This run uses the IHP SG13G2 PDK with a modified .lib file. The gates' delay, capacitance and power values were changed, so the results differ from those of the original IHP SG13G2. The other PDK files (.lef, .gds, wire RC) are unchanged.

<file path="config.mk">
export PLATFORM = ihp-sg13g2
export DESIGN_NAME = aud_player_stereo
export DESIGN_NICKNAME = d
export VERILOG_FILES = /design/src/rtl/aud_player_stereo.sv
export SDC_FILE = /design/constraint.sdc
export NUM_CORES = 1
export LEC_CHECK = 0
export ABC_CLOCK_PERIOD_IN_PS = 1920
export BUFFER_PORTS_ARGS = -buffer_cell sg13g2_buf_2
export CAP_MARGIN = 5
export CORE_MARGIN = 24
export CORE_UTILIZATION = 64
export CTS_CLUSTER_SIZE = 4
export DETAILED_ROUTE_END_ITERATION = 7
export LIB_FILES = /design/modified/sg13g2_stdcell_typ_1p20V_25C.lib
export MAX_ROUTING_LAYER = Metal4
export PLACE_DENSITY = 0.87
export SYNTH_ARGS = -nofsm -noshare
export SYNTH_HDL_FRONTEND = slang
export SYNTH_SLANG_ARGS = --single-unit
export TNS_END_PERCENT = 20
</file>
<file path="constraint.sdc">
create_clock -name i_bclk -period 1.92 [get_ports i_bclk]
set_input_delay 0.288 -clock i_bclk [delete_from_list [all_inputs] [get_ports i_bclk]]
set_output_delay 0.288 -clock i_bclk [all_outputs]
set_load 0.05 [all_outputs]
</file>
<file path="src/rtl/aud_player_stereo.sv">
// Stereo I2S DAC serializer running entirely in the codec bit-clock domain.
// Sample pairs enter a small FIFO; each left-frame start pops one pair and serialises it MSB-first.
module aud_player_stereo #(
    parameter int DATA_W     = 16,
    parameter int FIFO_DEPTH = 4,
    parameter int CNT_W      = 8
) (
    input  logic                          i_bclk,
    input  logic                          i_rst,
    input  logic                          i_daclrck,
    input  logic                          i_en,
    input  logic                          i_mute,
    input  logic                          i_mono,
    input  logic                          i_valid,
    input  logic [DATA_W-1:0]             i_data_l,
    input  logic [DATA_W-1:0]             i_data_r,
    output logic                          o_ready,
    output logic                          o_aud_dacdat,
    output logic                          o_underrun,
    output logic [CNT_W-1:0]              o_underrun_cnt,
    output logic [$clog2(FIFO_DEPTH):0]   o_level,
    output logic                          o_busy
);

    localparam int AW = $clog2(FIFO_DEPTH);
    localparam int LW = AW + 1;
    localparam int BW = $clog2(DATA_W + 1);
    localparam logic [LW-1:0] DEPTH_L = LW'(FIFO_DEPTH);
    localparam logic [BW-1:0] BITS_L  = BW'(DATA_W);

    typedef enum logic [1:0] {
        ST_IDLE,
        ST_LEFT,
        ST_RIGHT
    } state_t;

    state_t              state_q, state_d;
    logic                lrck_q;
    logic [DATA_W-1:0]   shift_q, shift_d;
    logic [DATA_W-1:0]   r_hold_q, r_hold_d;
    logic [BW-1:0]       bit_cnt_q, bit_cnt_d;
    logic                dac_q, dac_d;
    logic                underrun_q, underrun_d;
    logic [CNT_W-1:0]    urun_cnt_q, urun_cnt_d;

    logic [DATA_W-1:0]   mem_l [FIFO_DEPTH];
    logic [DATA_W-1:0]   mem_r [FIFO_DEPTH];
    logic [AW-1:0]       wr_ptr_q;
    logic [AW-1:0]       rd_ptr_q;
    logic [LW-1:0]       level_q;

    logic                edge_l;
    logic                edge_r;
    logic                fifo_empty;
    logic                push;
    logic                pop;
    logic                do_load;
    logic [DATA_W-1:0]   load_word;
    logic [DATA_W-1:0]   head_l;
    logic [DATA_W-1:0]   head_r;

    assign edge_l     = !i_daclrck && lrck_q;
    assign edge_r     = i_daclrck && !lrck_q;
    assign fifo_empty = (level_q == '0);
    assign o_ready    = (level_q != DEPTH_L);
    assign push       = i_valid && o_ready;
    assign head_l     = mem_l[rd_ptr_q];
    assign head_r     = mem_r[rd_ptr_q];

    // FIFO storage and occupancy; the head is read combinationally so a pop can load on the same edge
    always_ff @(posedge i_bclk) begin
        if (push) begin
            mem_l[wr_ptr_q] <= i_data_l;
            mem_r[wr_ptr_q] <= i_data_r;
        end
    end

    always_ff @(posedge i_bclk) begin
        if (i_rst) begin
            wr_ptr_q <= '0;
            rd_ptr_q <= '0;
            level_q  <= '0;
        end else begin
            if (push) begin
                wr_ptr_q <= wr_ptr_q + AW'(1);
            end
            if (pop) begin
                rd_ptr_q <= rd_ptr_q + AW'(1);
            end
            case ({push, pop})
                2'b10:   level_q <= level_q + LW'(1);
                2'b01:   level_q <= level_q - LW'(1);
                default: level_q <= level_q;
            endcase
        end
    end

    always_comb begin
        state_d    = state_q;
        shift_d    = shift_q;
        r_hold_d   = r_hold_q;
        bit_cnt_d  = bit_cnt_q;
        dac_d      = 1'b0;
        underrun_d = 1'b0;
        urun_cnt_d = urun_cnt_q;
        pop        = 1'b0;
        do_load    = 1'b0;
        load_word  = '0;

        // Serialise while inside a half-frame; once the word is out the slot is zero-padded
        if (state_q != ST_IDLE && bit_cnt_q != BITS_L) begin
            dac_d     = shift_q[DATA_W-1];
            shift_d   = {shift_q[DATA_W-2:0], 1'b0};
            bit_cnt_d = bit_cnt_q + BW'(1);
        end

        case (state_q)
            ST_IDLE, ST_RIGHT: begin
                if (edge_l) begin
                    if (i_en) begin
                        state_d = ST_LEFT;
                        do_load = 1'b1;
                        if (!fifo_empty) begin
                            pop       = 1'b1;
                            load_word = i_mute ? '0 : head_l;
                            r_hold_d  = i_mono ? head_l : head_r;
                        end else begin
                            load_word  = '0;
                            r_hold_d   = '0;
                            underrun_d = 1'b1;
                            if (urun_cnt_q != '1) begin
                                urun_cnt_d = urun_cnt_q + CNT_W'(1);
                            end
                        end
                    end else begin
                        state_d = ST_IDLE;
                        dac_d   = 1'b0;
                    end
                end
            end
            ST_LEFT: begin
                if (edge_r) begin
                    state_d   = ST_RIGHT;
                    do_load   = 1'b1;
                    load_word = i_mute ? '0 : r_hold_q;
                end
            end
            default: begin
                state_d = ST_IDLE;
            end
        endcase

        // A load preempts any bits still pending from a short half-frame
        if (do_load) begin
            dac_d     = load_word[DATA_W-1];
            shift_d   = {load_word[DATA_W-2:0], 1'b0};
            bit_cnt_d = BW'(1);
        end
    end

    always_ff @(posedge i_bclk) begin
        if (i_rst) begin
            state_q    <= ST_IDLE;
            lrck_q     <= 1'b1;
            shift_q    <= '0;
            r_hold_q   <= '0;
            bit_cnt_q  <= '0;
            dac_q      <= 1'b0;
            underrun_q <= 1'b0;
            urun_cnt_q <= '0;
        end else begin
            state_q    <= state_d;
            lrck_q     <= i_daclrck;
            shift_q    <= shift_d;
            r_hold_q   <= r_hold_d;
            bit_cnt_q  <= bit_cnt_d;
            dac_q      <= dac_d;
            underrun_q <= underrun_d;
            urun_cnt_q <= urun_cnt_d;
        end
    end

    assign o_aud_dacdat   = dac_q;
    assign o_underrun     = underrun_q;
    assign o_underrun_cnt = urun_cnt_q;
    assign o_level        = level_q;
    assign o_busy         = (state_q == ST_LEFT) || (state_q == ST_RIGHT);

endmodule

</file>
<file path="ihp-sg13g2_excerpts/config.mk">
# Excerpt of ihp-sg13g2/config.mk
# A value set with ?= is a default, which the design's own settings replace.
export DONT_USE_CELLS += \
sg13g2_lgcp_1 \
sg13g2_sighold \
sg13g2_slgcp_1 \
sg13g2_dfrbp_2
export MIN_ROUTING_LAYER    ?= Metal2
export MAX_ROUTING_LAYER    ?= Metal5
</file>
<file path="ihp-sg13g2_excerpts/tech.lef">
# Excerpt of ihp-sg13g2/lef/sg13g2_tech.lef
LAYER Metal1
  TYPE ROUTING ;
  DIRECTION HORIZONTAL ;
  PITCH 0.42 ;
  WIDTH 0.16 ;
END Metal1
LAYER Metal2
  TYPE ROUTING ;
  DIRECTION VERTICAL ;
  PITCH 0.48 ;
  WIDTH 0.20 ;
END Metal2
LAYER Metal3
  TYPE ROUTING ;
  DIRECTION HORIZONTAL ;
  PITCH 0.42 ;
  WIDTH 0.20 ;
END Metal3
LAYER Metal4
  TYPE ROUTING ;
  DIRECTION VERTICAL ;
  PITCH 0.48 ;
  WIDTH 0.20 ;
END Metal4
LAYER Metal5
  TYPE ROUTING ;
  DIRECTION HORIZONTAL ;
  PITCH 0.42 ;
  WIDTH 0.20 ;
END Metal5
# Excerpt of ihp-sg13g2/lef/sg13g2_stdcell.lef
SITE CoreSite
  CLASS CORE ;
  SIZE 0.48 BY 3.78 ;
END CoreSite
</file>
<file path="ihp-sg13g2_excerpts/setRC.tcl">
# Excerpt of ihp-sg13g2/setRC.tcl
# kohm/um and pF/um, for estimates until the routed wires are extracted.
set_layer_rc -layer Metal2 -resistance 2.53519E-03 -capacitance 1.69121E-04
set_layer_rc -layer Metal3 -resistance 1.54329E-03 -capacitance 1.82832E-04
set_layer_rc -layer Metal4 -resistance 6.31424E-04 -capacitance 1.66454E-04
set_layer_rc -layer Metal5 -resistance 6.84051E-04 -capacitance 8.57431E-05
set_wire_rc -signal -resistance 2.07259E-03 -capacitance 1.73072E-04
set_wire_rc -clock -resistance 2.48603E-03 -capacitance 1.44812E-04
</file>
<file path="ihp-sg13g2_excerpts/modified/cells.lib">
/* modified .lib (not the original values) */
/* Excerpt of the modified library that the flow read. Cells: for some kinds of gate, the type with
   the most instances after synthesis of run 1. It also covers part of the worst setup path after
   synthesis of run 1. Some of that path's arcs have their delay table, with only the index points
   near the path's slews and loads. Where several tables fit an arc's edges, the slowest sets its
   delay; tables that set no delay on this path are left out. The other tables are samples, cut to
   their first index points. Other cells, attributes and tables are omitted. */
/* /design/modified/sg13g2_stdcell_typ_1p20V_25C.lib (modified) */
library (sg13g2_stdcell_typ_1p20V_25C) {
  delay_model : table_lookup;
  capacitive_load_unit (1,pf);
  leakage_power_unit : "1pW";
  time_unit : "1ns";
  voltage_unit : "1V";
  nom_voltage : 1.2;
  power_lut_template (POWER_7x7ds1) {
    variable_1 : input_transition_time;
    variable_2 : total_output_net_capacitance;
  }
  lu_table_template (TIMING_DELAY_7x7ds1) {
    variable_1 : input_net_transition;
    variable_2 : total_output_net_capacitance;
  }
  power_lut_template (passive_POWER_7x1ds1) {
    variable_1 : input_transition_time;
  }
  cell (sg13g2_a21oi_1) {
    area : 9.072;
    cell_leakage_power : 105.319;
    pin (Y) {
      direction : "output";
      function : "!((A1*A2)+B1)";
    }
    pin (A1) {
      direction : "input";
      capacitance : 0.0029235;
    }
    pin (A2) {
      direction : "input";
      capacitance : 0.00295801;
    }
    pin (B1) {
      direction : "input";
      capacitance : 0.00279194;
    }
  }
  cell (sg13g2_a21oi_2) {
    area : 14.5152;
    pin (Y) {
      direction : "output";
      function : "!((A1*A2)+B1)";
      timing () {
        related_pin : "A2";
        timing_sense : negative_unate;
        timing_type : combinational;
        cell_rise (TIMING_DELAY_7x7ds1) {
          index_1 ("0.0186, 0.0966");
          index_2 ("0.001, 0.0468, 0.078");
          values ( \
            "0.0571148, 0.20801, 0.309179", \
            "0.0879744, 0.245119, 0.346431" \
          );
        }
      }
    }
    pin (A1) {
      direction : "input";
      capacitance : 0.00563865;
    }
    pin (A2) {
      direction : "input";
      capacitance : 0.00589787;
    }
    pin (B1) {
      direction : "input";
      capacitance : 0.00547091;
    }
  }
  cell (sg13g2_and2_1) {
    area : 9.072;
    cell_leakage_power : 137.61;
    pin (X) {
      direction : "output";
      function : "(A*B)";
      timing () {
        related_pin : "A";
        timing_sense : positive_unate;
        timing_type : combinational;
        cell_rise (TIMING_DELAY_7x7ds1) {
          index_1 ("0.0186, 0.0966");
          index_2 ("0.001, 0.0234");
          values ( \
            "0.0967943, 0.19722", \
            "0.143791, 0.245638" \
          );
        }
      }
    }
    pin (A) {
      direction : "input";
      capacitance : 0.00221203;
    }
    pin (B) {
      direction : "input";
      capacitance : 0.00220642;
    }
  }
  cell (sg13g2_buf_4) {
    area : 14.5152;
    cell_leakage_power : 222.654;
    pin (X) {
      direction : "output";
      function : "A";
    }
    pin (A) {
      direction : "input";
      capacitance : 0.00377619;
    }
  }
  cell (sg13g2_buf_8) {
    area : 23.5872;
    pin (X) {
      direction : "output";
      function : "A";
      timing () {
        related_pin : "A";
        timing_sense : positive_unate;
        timing_type : combinational;
        cell_rise (TIMING_DELAY_7x7ds1) {
          index_1 ("0.0966, 0.174, 0.3294");
          index_2 ("0.001, 0.1872, 0.312");
          values ( \
            "0.123656, 0.221357, 0.279065", \
            "0.156124, 0.256418, 0.314002", \
            "0.203074, 0.309259, 0.366377" \
          );
        }
      }
    }
    pin (A) {
      direction : "input";
      capacitance : 0.0087371;
    }
  }
  cell (sg13g2_dfrbpq_1) {
    area : 48.9888;
    cell_leakage_power : 342.046;
    pin (Q) {
      direction : "output";
      function : "IQ";
      timing () {
        related_pin : "CLK";
        timing_sense : non_unate;
        timing_type : rising_edge;
        cell_rise (TIMING_DELAY_7x7ds1) {
          index_1 ("0.0186, 0.0966, 0.174");
          index_2 ("0.039, 0.0648");
          values ( \
            "0.22779, 0.289598", \
            "0.260695, 0.322196", \
            "0.282657, 0.344148" \
          );
        }
      }
    }
    pin (CLK) {
      direction : "input";
      capacitance : 0.00301895;
      internal_power () {
        rise_power (passive_POWER_7x1ds1) {
          index_1 ("0.0186, 0.0966, 0.174");
          values ( \
            "0.0117096, 0.0113001, 0.0113281" \
          );
        }
      }
    }
    pin (D) {
      direction : "input";
      capacitance : 0.00154739;
    }
    pin (RESET_B) {
      direction : "input";
      capacitance : 0.00554446;
    }
    ff (IQ,IQN) {
      clear : "RESET_B'";
      clocked_on : "CLK";
      next_state : "D";
    }
  }
  cell (sg13g2_inv_1) {
    area : 5.4432;
    cell_leakage_power : 37.1719;
    pin (Y) {
      direction : "output";
      function : "!(A)";
      timing () {
        related_pin : "A";
        timing_sense : negative_unate;
        timing_type : combinational;
        cell_rise (TIMING_DELAY_7x7ds1) {
          index_1 ("0.0186, 0.0966");
          index_2 ("0.001, 0.0234, 0.039");
          values ( \
            "0.0316696, 0.130741, 0.197331", \
            "0.0613434, 0.196164, 0.265407" \
          );
        }
      }
    }
    pin (A) {
      direction : "input";
      capacitance : 0.0028101;
    }
  }
  cell (sg13g2_mux2_1) {
    area : 18.144;
    cell_leakage_power : 125.633;
    pin (X) {
      direction : "output";
      function : "(!S*A0)+(S*A1)";
      timing () {
        related_pin : "S";
        timing_sense : negative_unate;
        timing_type : combinational;
        when : "(A0 * !A1)";
        cell_rise (TIMING_DELAY_7x7ds1) {
          index_1 ("0.0186, 0.0966");
          index_2 ("0.001, 0.0234");
          values ( \
            "0.10285, 0.164476", \
            "0.132488, 0.194206" \
          );
        }
      }
      internal_power () {
        related_pin : "S";
        rise_power (POWER_7x7ds1) {
          index_1 ("0.0186, 0.0966");
          index_2 ("0.001, 0.0234");
          values ( \
            "0.0103475, 0.0107814", \
            "0.0102434, 0.0106553" \
          );
        }
      }
    }
    pin (A0) {
      direction : "input";
      capacitance : 0.00269713;
    }
    pin (A1) {
      direction : "input";
      capacitance : 0.00279807;
    }
    pin (S) {
      direction : "input";
      capacitance : 0.0048988;
    }
  }
  cell (sg13g2_nand2_1) {
    area : 7.2576;
    cell_leakage_power : 69.0588;
    pin (Y) {
      direction : "output";
      function : "!(A*B)";
    }
    pin (A) {
      direction : "input";
      capacitance : 0.00251076;
    }
    pin (B) {
      direction : "input";
      capacitance : 0.00259096;
    }
  }
  cell (sg13g2_nand2_2) {
    area : 10.8864;
    pin (Y) {
      direction : "output";
      function : "!(A*B)";
      timing () {
        related_pin : "B";
        timing_sense : negative_unate;
        timing_type : combinational;
        cell_fall (TIMING_DELAY_7x7ds1) {
          index_1 ("0.0966, 0.174, 0.3294");
          index_2 ("0.001, 0.0468");
          values ( \
            "0.0860332, 0.255229", \
            "0.106089, 0.302555", \
            "0.131157, 0.380251" \
          );
        }
      }
    }
    pin (A) {
      direction : "input";
      capacitance : 0.00486471;
    }
    pin (B) {
      direction : "input";
      capacitance : 0.00497042;
    }
  }
  cell (sg13g2_nor2_2) {
    area : 10.8864;
    pin (Y) {
      direction : "output";
      function : "!(A+B)";
      timing () {
        related_pin : "A";
        timing_sense : negative_unate;
        timing_type : combinational;
        cell_fall (TIMING_DELAY_7x7ds1) {
          index_1 ("0.0186, 0.0966");
          index_2 ("0.001, 0.0234");
          values ( \
            "0.0293196, 0.063013", \
            "0.0606235, 0.114038" \
          );
        }
      }
    }
    pin (A) {
      direction : "input";
      capacitance : 0.00475872;
    }
    pin (B) {
      direction : "input";
      capacitance : 0.00459554;
    }
  }
  cell (sg13g2_nor2b_1) {
    area : 9.072;
    cell_leakage_power : 82.0625;
    pin (Y) {
      direction : "output";
      function : "!(A+!B_N)";
    }
    pin (A) {
      direction : "input";
      capacitance : 0.00239725;
    }
    pin (B_N) {
      direction : "input";
      capacitance : 0.00185806;
    }
  }
  cell (sg13g2_o21ai_1) {
    area : 9.072;
    cell_leakage_power : 83.5824;
    pin (Y) {
      direction : "output";
      function : "!((A1+A2)*B1)";
      timing () {
        related_pin : "A1";
        timing_sense : negative_unate;
        timing_type : combinational;
        cell_rise (TIMING_DELAY_7x7ds1) {
          index_1 ("0.0186, 0.0966");
          index_2 ("0.001, 0.0234, 0.039");
          values ( \
            "0.0648363, 0.216918, 0.321054", \
            "0.0924879, 0.248351, 0.352762" \
          );
        }
      }
      internal_power () {
        related_pin : "B1";
        rise_power (POWER_7x7ds1) {
          index_1 ("0.0186, 0.0966");
          index_2 ("0.001, 0.0234");
          values ( \
            "0.00214041, 0.00278949", \
            "0.00194658, 0.00249118" \
          );
        }
      }
    }
    pin (A1) {
      direction : "input";
      capacitance : 0.00387728;
    }
    pin (A2) {
      direction : "input";
      capacitance : 0.00384169;
    }
    pin (B1) {
      direction : "input";
      capacitance : 0.00369107;
    }
  }
  cell (sg13g2_or2_1) {
    area : 9.072;
    cell_leakage_power : 54.0006;
    pin (X) {
      direction : "output";
      function : "(A+B)";
      timing () {
        related_pin : "B";
        timing_sense : positive_unate;
        timing_type : combinational;
        cell_fall (TIMING_DELAY_7x7ds1) {
          index_1 ("0.0186, 0.0966");
          index_2 ("0.001, 0.0234");
          values ( \
            "0.122143, 0.214129", \
            "0.167527, 0.260742" \
          );
        }
      }
    }
    pin (A) {
      direction : "input";
      capacitance : 0.00264156;
    }
    pin (B) {
      direction : "input";
      capacitance : 0.00245792;
    }
  }
  cell (sg13g2_tiehi) {
    area : 7.2576;
    cell_leakage_power : 29.6137;
    pin (L_HI) {
      direction : "output";
      function : "1";
    }
  }
  cell (sg13g2_xnor2_1) {
    area : 14.5152;
    cell_leakage_power : 142.18;
    pin (Y) {
      direction : "output";
      function : "!(A^B)";
      timing () {
        related_pin : "A";
        timing_sense : non_unate;
        timing_type : combinational;
        cell_rise (TIMING_DELAY_7x7ds1) {
          index_1 ("0.0186, 0.0966, 0.174");
          index_2 ("0.001, 0.0234, 0.039");
          values ( \
            "0.055484, 0.190143, 0.281874", \
            "0.0835766, 0.222955, 0.315057", \
            "0.101028, 0.251294, 0.344192" \
          );
        }
      }
    }
    pin (A) {
      direction : "input";
      capacitance : 0.00444121;
    }
    pin (B) {
      direction : "input";
      capacitance : 0.00401976;
    }
  }
}
</file>
Results with the modified .lib:
# ---- The excerpt's cells in the synthesized netlist of run 1
# lib_cell n area_um2
set synth_cell_usage {}
lappend synth_cell_usage {dfrbpq_1 186 9111.9}
lappend synth_cell_usage {mux2_1 140 2540.2}
lappend synth_cell_usage {nand2_1 36 261.3}
lappend synth_cell_usage {o21ai_1 33 299.4}
lappend synth_cell_usage {a21oi_1 26 235.9}
lappend synth_cell_usage {nor2b_1 25 226.8}
lappend synth_cell_usage {buf_4 13 188.7}
lappend synth_cell_usage {buf_8 11 259.5}
lappend synth_cell_usage {xnor2_1 8 116.1}
lappend synth_cell_usage {inv_1 8 43.5}
lappend synth_cell_usage {and2_1 5 45.4}
lappend synth_cell_usage {a21oi_2 3 43.5}
lappend synth_cell_usage {nand2_2 3 32.7}
lappend synth_cell_usage {or2_1 2 18.1}
lappend synth_cell_usage {nor2_2 1 10.9}
lappend synth_cell_usage {tiehi 1 7.3}
lappend synth_cell_usage {{other types (21)} 146 2548.6}
lappend synth_cell_usage {{all cells} 647 15989.7}

# ---- Worst setup path after synthesis of run 1, arc by arc
# OpenSTA, ideal clock, no wires.
dict set report synth_path_start {
  kind {register to register}
  launch_clk_at_ns 0.0000
}
# lib_cell arc edges input_transition_ns fanout load_cap_pF arc_delay_ns
set synth_arcs {}
lappend synth_arcs {dfrbpq_1 {CLK to Q} {rise to rise} 0.0000 2 0.0589 0.2676}
lappend synth_arcs {buf_8 {A to X} {rise to rise} 0.2110 7 0.0239 0.1798}
lappend synth_arcs {nor2_2 {A to Y} {rise to fall} 0.0454 2 0.0083 0.0533}
lappend synth_arcs {a21oi_2 {A2 to Y} {fall to rise} 0.0360 7 0.0248 0.1431}
lappend synth_arcs {nand2_2 {B to Y} {rise to fall} 0.1435 2 0.0049 0.1140}
lappend synth_arcs {or2_1 {B to X} {fall to fall} 0.0618 1 0.0086 0.1787}
lappend synth_arcs {buf_8 {A to X} {fall to fall} 0.0635 6 0.0659 0.1419}
lappend synth_arcs {buf_16 {A to X} {fall to fall} 0.0542 10 0.0485 0.1169}
lappend synth_arcs {mux2_1 {S to X} {fall to rise} 0.0345 1 0.0015 0.1104}
dict set report synth_path_end {
  arrival_time_ns 1.3057
  required_ns 1.8194
  slack_ns 0.5138
}

Results with the modified .lib:
==> results.json, run 1 <==
{
  "outcome": "finished with violations",
  "failed_checks": "max-fanout violations",
  "synth_comb_area_leader": "multiplexers",
  "hold_path_depth": 2,
  "multiInputGateArea_um2": 6030,
  "drtIter0Drc": 411,
  "p_sw_mw": 2.02,
  "cts_buffers": 49,
  "synthCells": 647,
  "fin_tns_setup_ps": 0,
  "worst-path-buf-inv": 1,
  "period_share": 0.853,
  "antenna_found_initial": 0,
  "clockBufferDepth": 3,
  "vias": 6056,
  "n_fill_cell": 844,
  "p_per_area_nw_per_um2": 580,
  "post-cts-setup-buffers": 0,
  "gp_congestion": 0.604,
  "wl_per_cell_um": 30.7,
  "ioPinCount": 54,
  "nWellTaps": 0,
  "synthMuxAreaShare": 0.235,
  "cp.depth": 6,
  "drive_above_1_share": 0.146,
  "viasPerCell": 6.22,
  "clock-sinks": 186,
  "synth-seq-cells": 186,
  "slew_violations": 0,
  "fmax_mhz": 611,
  "layout.nets": 1009,
  "min_path_type": "in2reg",
  "maxSlewHeadroom": 0.857,
  "fp.dieH_um": 206,
  "dp_hpwl_mm": 20.2,
  "core_um2": 24500,
  "cts.clk_slew.worst_paths_ps": 40,
  "worstReg2RegStart": "o_level[0]$_SDFFE_PP0P_",
  "synth_area_um2": 16000,
  "rrSetupSlack_ps": 280,
  "final_hold_viol_count": 0,
  "setup_slack_ps": 283,
  "fanout_violations": 1,
  "drtPass1Iterations": 5,
  "pwr-share-clk": 0.298,
  "pre_cts_ws_ps": 164,
  "rsz0062_at_grt": "false",
  "row_count": 41,
  "grt_pass1_vias": 6331,
  "avgSynthCellArea_um2": 24.7,
  "sequentialPowerShare": 0.602,
  "worstSetupEndpointType": "flip-flop",
  "synthTopCellsByCount": "dfrbpq_1 (186), mux2_1 (140), nand2_1 (36)",
  "cpMaxStageDelayCell": "buf_1",
  "drcViolationCount": 0,
  "postLayoutCoreUtil": 0.797,
  "endpoint": "mem_r[1][7]$_DFFE_PP_",
  "insertion_delay_ps": 520,
  "synthTopCellsByArea": "dfrbpq_1 (57%), mux2_1 (16%), mux4_1 (7.6%)",
  "period_minus_slack_ps": 1640,
  "fp.dieW_um": 206,
  "p_sw_frac": 0.179,
  "crit_fanout": 8,
  "dieArea_um2": 42500,
  "grt_pass1_wl_mm": 46.6,
  "cpLargestDelayFamily": "simple AND/OR/NAND/NOR gates",
  "synthDominantCellAreaShare": 0.570,
  "worst-setup-path-type": "reg2reg",
  "critPathArrivalTime_ps": 2050,
  "comb_power_share": 0.099,
  "stdcell_count": 974,
  "htreeDepth": 5,
  "crit_required_ps": 2330,
  "io_buffers": 53,
  "finalSetupViolCount": 0,
  "reg2reg_depth": 6,
  "yosysMostFrequentCell": "dfrbpq_1",
  "num_antenna_cells": 0,
  "finalClockSkew_ps": 8.89,
  "synth-simple-area-share": 0.0799,
  "tightest_slew_ps": 357,
  "power.total_mw": 11.3,
  "cp_cell_sequence": "nor2_2, a21oi_2, nand2_2, or2_1, buf_1, mux2_1",
  "whs_ps": 39.4,
  "grt_max_degree": 17,
  "gr-total-overflow": 0,
  "yosys.cell_types.count": 37,
  "cp-start-kind": "flip-flop",
  "yosys_most_used_dff": "dfrbpq_1",
  "cts_tree": "done",
  "p_int_mw": 9.30,
  "start_util": 0.653,
  "max_cap_viol_count": 0,
  "irDropWorstVdd_mv": 6.85,
  "totalWireLength_mm": 29.9,
  "grt_usage": 0.133,
  "postRouteAntennaNets": 0,
  "synth_warnings": 1,
  "leakagePower_nw": 274,
  "fin_area_um2": 19500,
  "r2r_end": "mem_r[1][7]$_DFFE_PP_",
  "critPathMaxStageDelay_ps": 330,
  "seq_area_frac_synth": 0.570,
  "area_delta_synth_final_pct": 22.0,
  "regArea_um2": 9110,
  "placed_cell_area_um2": 17500,
  "synth_largest_area_cell": "dfrbpq_1",
  "synth_compound_area_frac": 0.0493,
  "synth_xor_area_frac": 0.0127,
  "dp_cells": 888,
  "setup.worst_path.start": "o_level[0]$_SDFFE_PP0P_",
  "clock_tree.root_cell": "buf_8"
}
==> registers in the layout (all words and copies together) (netlist names), named ones only <==
register and count:
lrck_q 1, o_aud_dacdat 1, o_level 3, o_underrun 1
o_underrun_cnt 8, mem_l 64, bit_cnt_q 5, wr_ptr_q 2
r_hold_q 16, mem_r 64, shift_q 15, state_q 2
rd_ptr_q 2
==> per-layer routing <==
metal   track usage  routed length, µm
Metal5            -                  0
Metal2        0.259              16800
Metal3        0.134              11700
Metal4      0.00532               1370
==> worst min-delay path by stage <==
| stage | startpoint | end | slack, ps |
|---|---|---|---|
| 6_report | i_data_l[10] | mem_l[0][10]$_DFFE_PP_ | 40 |
| 5_1_grt | i_data_l[10] | mem_l[0][10]$_DFFE_PP_ | 10 |
| 4_1_cts | i_data_r[14] | mem_r[1][14]$_DFFE_PP_ | 3 |
| 3_5_place_dp | mem_l[0][12]$_DFFE_PP_ | mem_l[0][12]$_DFFE_PP_ | 270 |
| 3_3_place_gp | mem_l[0][7]$_DFFE_PP_ | mem_l[0][7]$_DFFE_PP_ | 270 |
| 2_1_floorplan | r_hold_q[1]$_SDFFE_PP0P_ | r_hold_q[1]$_SDFFE_PP0P_ | 250 |
==> cell usage in the layout (no fill, tap or decap), types with 3 or more instances in the layout <==
master / Yosys / layout
mux2_1: 140 / 140
and3_1: 4 / 4
nand2_1: 36 / 36
buf_2: 9 / 67
a22oi_1: 17 / 17
tiehi: 1 / 186
nand2b_1: 3 / 3
buf_1: 12 / 35
dlygate4sd3_1: 0 / 31
o21ai_1: 33 / 33
and2_1: 5 / 5
nor3_1: 5 / 5
nand3_1: 7 / 7
nor3_2: 6 / 6
buf_8: 11 / 36
dfrbpq_1: 186 / 186
inv_1: 8 / 14
a21oi_1: 26 / 26
buf_16: 4 / 16
nand3b_1: 4 / 4
nand2b_2: 4 / 4
a21oi_2: 3 / 3
nor2b_1: 25 / 25
nor2_1: 20 / 20
nand2_2: 3 / 3
xnor2_1: 8 / 8
xor2_1: 6 / 6
nor2b_2: 4 / 4
mux4_1: 32 / 32
==> worst reg2reg max path: stages, from the launching register on <==
cell	delay [ps]
dfrbpq_1	230
nor2_2	100
a21oi_2	230
nand2_2	150
or2_1	310
buf_1	330
mux2_1	180
==> power groups by stage <==
stage / registers [mW] / clock network, mW / logic (mW)
floorplan: 6.74 / 0 / 0.877
global placement: 6.80 / 0 / 1.01
detailed placement: 6.85 / 0 / 1.04
CTS: 6.81 / 3.36 / 1.10
global route: 6.86 / 3.57 / 1.20
finish: 6.82 / 3.38 / 1.12
==> cells by family after synthesis <==
| logic type | Yosys count |
|---|---|
| muxes | 172 |
| buffers and inverters | 57 |
| other | 1 |
| DFF | 186 |
| xor gates and xnor gates | 14 |
| and+or+nand+nor | 136 |
| AOI/OAI and AO/OA | 81 |
==> repair_timing <==
item / CTS / global route
endpoints found under the hold margin: 104 / 4
resized for setup: 0 / 0
hold buffers: 30 / 1
==> cell type report <==
cell class | count | area share
multi-input cells | 403 | 0.309
clock inverters | 6 | 0.00167
flip-flops and latches | 186 | 0.467
clock buffers | 49 | 0.0771
repair buffers | 136 | 0.0737
tie cells | 186 | 0.0692
inverters | 8 | 0.00223
No activity file was read; power rests on OpenSTA's default activity.
==> run 2, diff against run 1 <==
- CTS_BUF_LIST: default -> sg13g2_buf_16
Results with the modified .lib:
==> run 2 against run 1 <==
The run still ends with max-fanout violations unresolved. Sequential power is essentially flat. Largest power group unchanged. Highest routed layer unchanged. Count of clock-buffer cells in the layout is the same. Global-route usage shrank 0.22 points.
==> results.json, run 2 (synthesis results as in run 1) <==
{
  "crit_fanout": 8,
  "slew_violations": 0,
  "fp.dieH_um": 206,
  "insertion_delay_ps": 400,
  "period_share": 0.883,
  "postRouteAntennaNets": 0,
  "drcViolationCount": 0,
  "num_antenna_cells": 0,
  "cts_resized": 0,
  "rsz0062_at_grt": "false",
  "vias": 5875,
  "gp_congestion": 0.604,
  "drtPass1Iterations": 4,
  "final_hold_viol_count": 0,
  "antenna_found_initial": 0,
  "period_minus_slack_ps": 1700,
  "dieArea_um2": 42500,
  "grt_max_degree": 17,
  "reg_top3": "mem_l: 64 flops, mem_r: 64 flops, r_hold_q: 16 flops",
  "cp-start-kind": "flip-flop",
  "drive_above_1_share": 0.151,
  "cts_tree": "done",
  "row_count": 41,
  "leakagePower_nw": 277,
  "cts.clk_slew.worst_paths_ps": 30,
  "fp.dieW_um": 206,
  "drt-metal2-wl_mm": 16.3,
  "viasPerCell": 6.23,
  "fin_tns_setup_ps": 0,
  "core_um2": 24500,
  "finalSetupViolCount": 0,
  "area_delta_synth_final_pct": 23.3,
  "gr-total-overflow": 0,
  "cp_cell_sequence": "nor2_2, a21oi_2, nand2_2, or2_1, buf_1, mux2_1",
  "postLayoutCoreUtil": 0.806,
  "p_per_area_nw_per_um2": 633,
  "clock-sinks": 186,
  "metal3_length_mm": 11.6,
  "grt_usage": 0.131,
  "outcome": "finished with violations",
  "grt_pass1_vias": 6262,
  "min_path_type": "in2reg",
  "ioPinCount": 54,
  "placed_cell_area_um2": 17500,
  "worstSetupEndpointType": "flip-flop",
  "wl_per_cell_um": 31.0,
  "clockBufferDepth": 3,
  "htreeDepth": 5,
  "max_cap_viol_count": 0,
  "whs_ps": 112,
  "grt_pass1_wl_mm": 45.8,
  "fmax_mhz": 590,
  "clock_tree.root_cell": "buf_16",
  "fanout_violations": 1,
  "finalClockSkew_ps": 5.63,
  "io_buffers": 53,
  "hold_buffers": 0,
  "worst-setup-path-type": "reg2reg",
  "final_cell_mix": "dfrbpq_1 (186), tiehi (186), mux2_1 (140)",
  "start_util": 0.653,
  "post-cts-setup-buffers": 0,
  "tightest_slew_ps": 390,
  "nWellTaps": 0,
  "dp_hpwl_mm": 20.2,
  "layout.nets": 978,
  "fin_area_um2": 19700,
  "critPathMaxStageDelay_ps": 340,
  "irDropWorstVdd_mv": 5.59,
  "crit_required_ps": 2220,
  "drtIter0Drc": 262,
  "critPathArrivalTime_ps": 1990,
  "cts_buffers": 49,
  "failed_checks": "max-fanout violations",
  "cpMaxStageDelayCell": "or2_1",
  "maxSlewHeadroom": 0.845,
  "wl_metal4_mm": 1.36,
  "totalWireLength_mm": 29.2
}
[run 2: cell types whose count changed in the layout (fill, tap and decap cells not counted), sizes merged]
cell         before  now
dlygate4sd3      31    0
[run 2: critical path: cells and delay by family, from the launching register on]
family                 cells  cell delay, ps
and+or+nand+nor            3             640
buffers and inverters      1             330
DFF                        1             230
AOI/OAI and AO/OA          1             220
muxes                      1             180
[run 2: area by class of cell]
| class | instances | area [µm²] |
|---|---|---|
| clock inverter | 6 | 32.7 |
| tie | 186 | 1350 |
| timing repair buffer | 105 | 933 |
| fill | 808 | 4750 |
| sequential | 186 | 9110 |
| multi-input combinational | 403 | 6030 |
| inverter | 8 | 43.5 |
| clock buffer | 49 | 2220 |
[run 2: power breakdown]
group / switching (mW) / total, mW / internal (mW)
Clock: 1.47 / 4.58 / 3.11
Sequential: 0.292 / 6.82 / 6.53
Combinational: 0.430 / 1.09 / 0.656
Total: 2.19 / 12.5 / 10.3
[run 2: routing by layer]
| metal | global-route usage | vias up | part of all wire |
|---|---|---|---|
| Metal1 | - | 2909 | - |
| Metal2 | 0.255 | 2785 | 0.56 |
| Metal3 | 0.133 | 181 | 0.40 |
| Metal4 | 0.00344 | 0 | 0.047 |
| Metal5 | - | - | 0 |
[run 2: path summary, 6_finish.rpt]
check,from,end,slack [ps],cells past startpoint
worst max-delay path,o_level[0]$_SDFFE_PP0P_,mem_r[1][2]$_DFFE_PP_,220,6
worst min-delay path,i_data_l[4],mem_l[3][4]$_DFFE_PP_,110,2
worst max register to register,o_level[0]$_SDFFE_PP0P_,mem_r[1][2]$_DFFE_PP_,220,6
worst min register to register,mem_r[1][0]$_DFFE_PP_,mem_r[1][0]$_DFFE_PP_,270,1
[run 2: stage by stage]
stage               setup slack (ps)  total power, mW  cells
floorplan                        514             7.62    832
global placement                 276             7.81    888
detailed placement               164             7.89    888
CTS                              230             12.5    943
global route                    97.8             12.8    943
finish                           224             12.5    943
==> run 3, diff against run 2 <==
- CORE_UTILIZATION: 64 -> 35
- PLACE_DENSITY: 0.87 -> 0.52
Results with the modified .lib:
==> run 3 against run 2 <==
Sequential share of layout area shrank 0.26 points. Core utilization shrank 36 points. Register-to-register slack gained 180 ps. Fmax grew 12%. Highest routed layer unchanged. Critical endpoint is now mem_l[1][7]$_DFFE_PP_. Largest cell class unchanged. Critical path depth grew 1. Combinational power shrank 6%. Die area grew 61%. Worst hold slack lost 14 ps. Clock power is essentially flat. Count of clock-buffer cells in the layout is the same. The flow still finishes with violations (max-fanout violations). Via count shrank 11%.
==> results.json, run 3 (synthesis results as in run 1) <==
{
  "drtIter0Drc": 174,
  "insertion_delay_ps": 400,
  "drt-metal2-wl_mm": 14.0,
  "worst-setup-path-type": "reg2reg",
  "slew_violations": 0,
  "setup.worst_path.start": "o_level[0]$_SDFFE_PP0P_",
  "worst_hold_startpoint": "i_rst",
  "cts_tree": "done",
  "antenna_found_initial": 0,
  "wl_metal4_um": 88,
  "vias": 5241,
  "postLayoutCoreUtil": 0.447,
  "fp.dieH_um": 262,
  "crit_fanout": 8,
  "fmax_mhz": 660,
  "irDropWorstVdd_mv": 7.92,
  "drive_above_1_share": 0.155,
  "gp_congestion": 0.596,
  "critPathArrivalTime_ps": 1820,
  "maxSlewHeadroom": 0.851,
  "clockBufferDepth": 3,
  "layout.nets": 988,
  "finalSetupViolCount": 0,
  "clock-sinks": 186,
  "finalClockSkew_ps": 7.04,
  "rsz0062_at_grt": "false",
  "post-cts-setup-buffers": 0,
  "num_antenna_cells": 0,
  "io_buffers": 53,
  "worstReg2RegStart": "o_level[0]$_SDFFE_PP0P_",
  "row_count": 55,
  "worstSetupEndpointType": "flip-flop",
  "failed_checks": "max-fanout violations",
  "nWellTaps": 0,
  "leakagePower_nw": 887,
  "area_delta_synth_final_pct": 24.0,
  "grt_usage": 0.0721,
  "totalWireLength_mm": 26.1,
  "fin_tns_setup_ps": 0,
  "max_cap_viol_count": 0,
  "ioPinCount": 54,
  "clock_tree.root_cell": "buf_16",
  "fanout_violations": 1,
  "period_share": 0.789,
  "hold_buffers": 0,
  "start_util": 0.360,
  "cts.clk_slew.worst_paths_ps": 30,
  "period_minus_slack_ps": 1510,
  "htreeDepth": 5,
  "min_path_type": "in2reg",
  "metal3_length_mm": 12.0,
  "grt_max_degree": 17,
  "fp.dieW_um": 262,
  "gr-total-overflow": 0,
  "crit_required_ps": 2220,
  "tightest_slew_ps": 374,
  "core_um2": 44400,
  "cts_buffers": 49,
  "drtPass1Iterations": 4,
  "grt_pass1_vias": 5975,
  "outcome": "finished with violations",
  "cp-start-kind": "flip-flop",
  "p_per_area_nw_per_um2": 625,
  "drcViolationCount": 0,
  "viasPerCell": 5.50,
  "final_hold_viol_count": 0,
  "postRouteAntennaNets": 0,
  "dieArea_um2": 68500,
  "grt_pass1_wl_mm": 41.0,
  "cts_resized": 0,
  "reg_top3": "mem_l: 64 flops, mem_r: 64 flops, r_hold_q: 16 flops",
  "wl_per_cell_um": 27.3,
  "final_cell_mix": "dfrbpq_1 (186), tiehi (186), mux2_1 (140)",
  "dp_hpwl_mm": 19.8
}
==> run 3: cell count changes in the layout (fill, tap and decap cells not counted) <==
cell / change
buf_2: +1
buf_1: +4
buf_4: +5
==> run 3: metal layers <==
metal | GRT usage | up-vias | part of all wire
Metal1 | - | 2923 | -
Metal2 | 0.123 | 2303 | 0.54
Metal3 | 0.0889 | 15 | 0.46
Metal4 | 0 | 0 | 0.0034
Metal5 | - | - | 0
==> run 3: report_power, final <==
part	total (mW)	internal [mW]	switching [mW]
Clock	4.59	3.11	1.48
Combinational	1.03	0.660	0.374
Sequential	6.77	6.53	0.236
Total	12.4	10.3	2.09
==> run 3: critical path, cell delays in order (launching register included) <==
cell	delay (ps)
dfrbpq_1	230
nor2_2	100
a21oi_2	180
nand2_2	130
or2_1	190
buf_1	180
buf_2	250
mux2_1	150
==> run 3: layout make-up <==
type / count / area [µm²]
multi-input combinational: 403 / 6030
sequential: 186 / 9110
inverter: 8 / 43.5
clock buffer: 49 / 2220
fill: 2577 / 24600
timing repair buffer: 115 / 1040
tie: 186 / 1350
clock inverter: 6 / 32.7
==> run 3: final timing paths <==
kind                         endpoint  slack (ps)  depth (start not counted)
max             mem_l[1][7]$_DFFE_PP_         410                          7
min          wr_ptr_q[0]$_SDFFE_PP0P_         100                          2
max reg2reg     mem_l[1][7]$_DFFE_PP_         410                          7
min reg2reg     mem_r[1][5]$_DFFE_PP_         270                          1
==> run 3: through the flow <==
step	setup slack (ps)	hold slack [ps]	power (mW)	std cells	cell area, µm²
global placement	209	266	7.86	898	17600
global route	179	56.8	12.8	953	19800
detailed placement	220	267	7.87	898	17600
finish	406	97.4	12.4	953	19800
CTS	345	65.7	12.5	953	19800
floorplan	514	250	7.62	832	17300
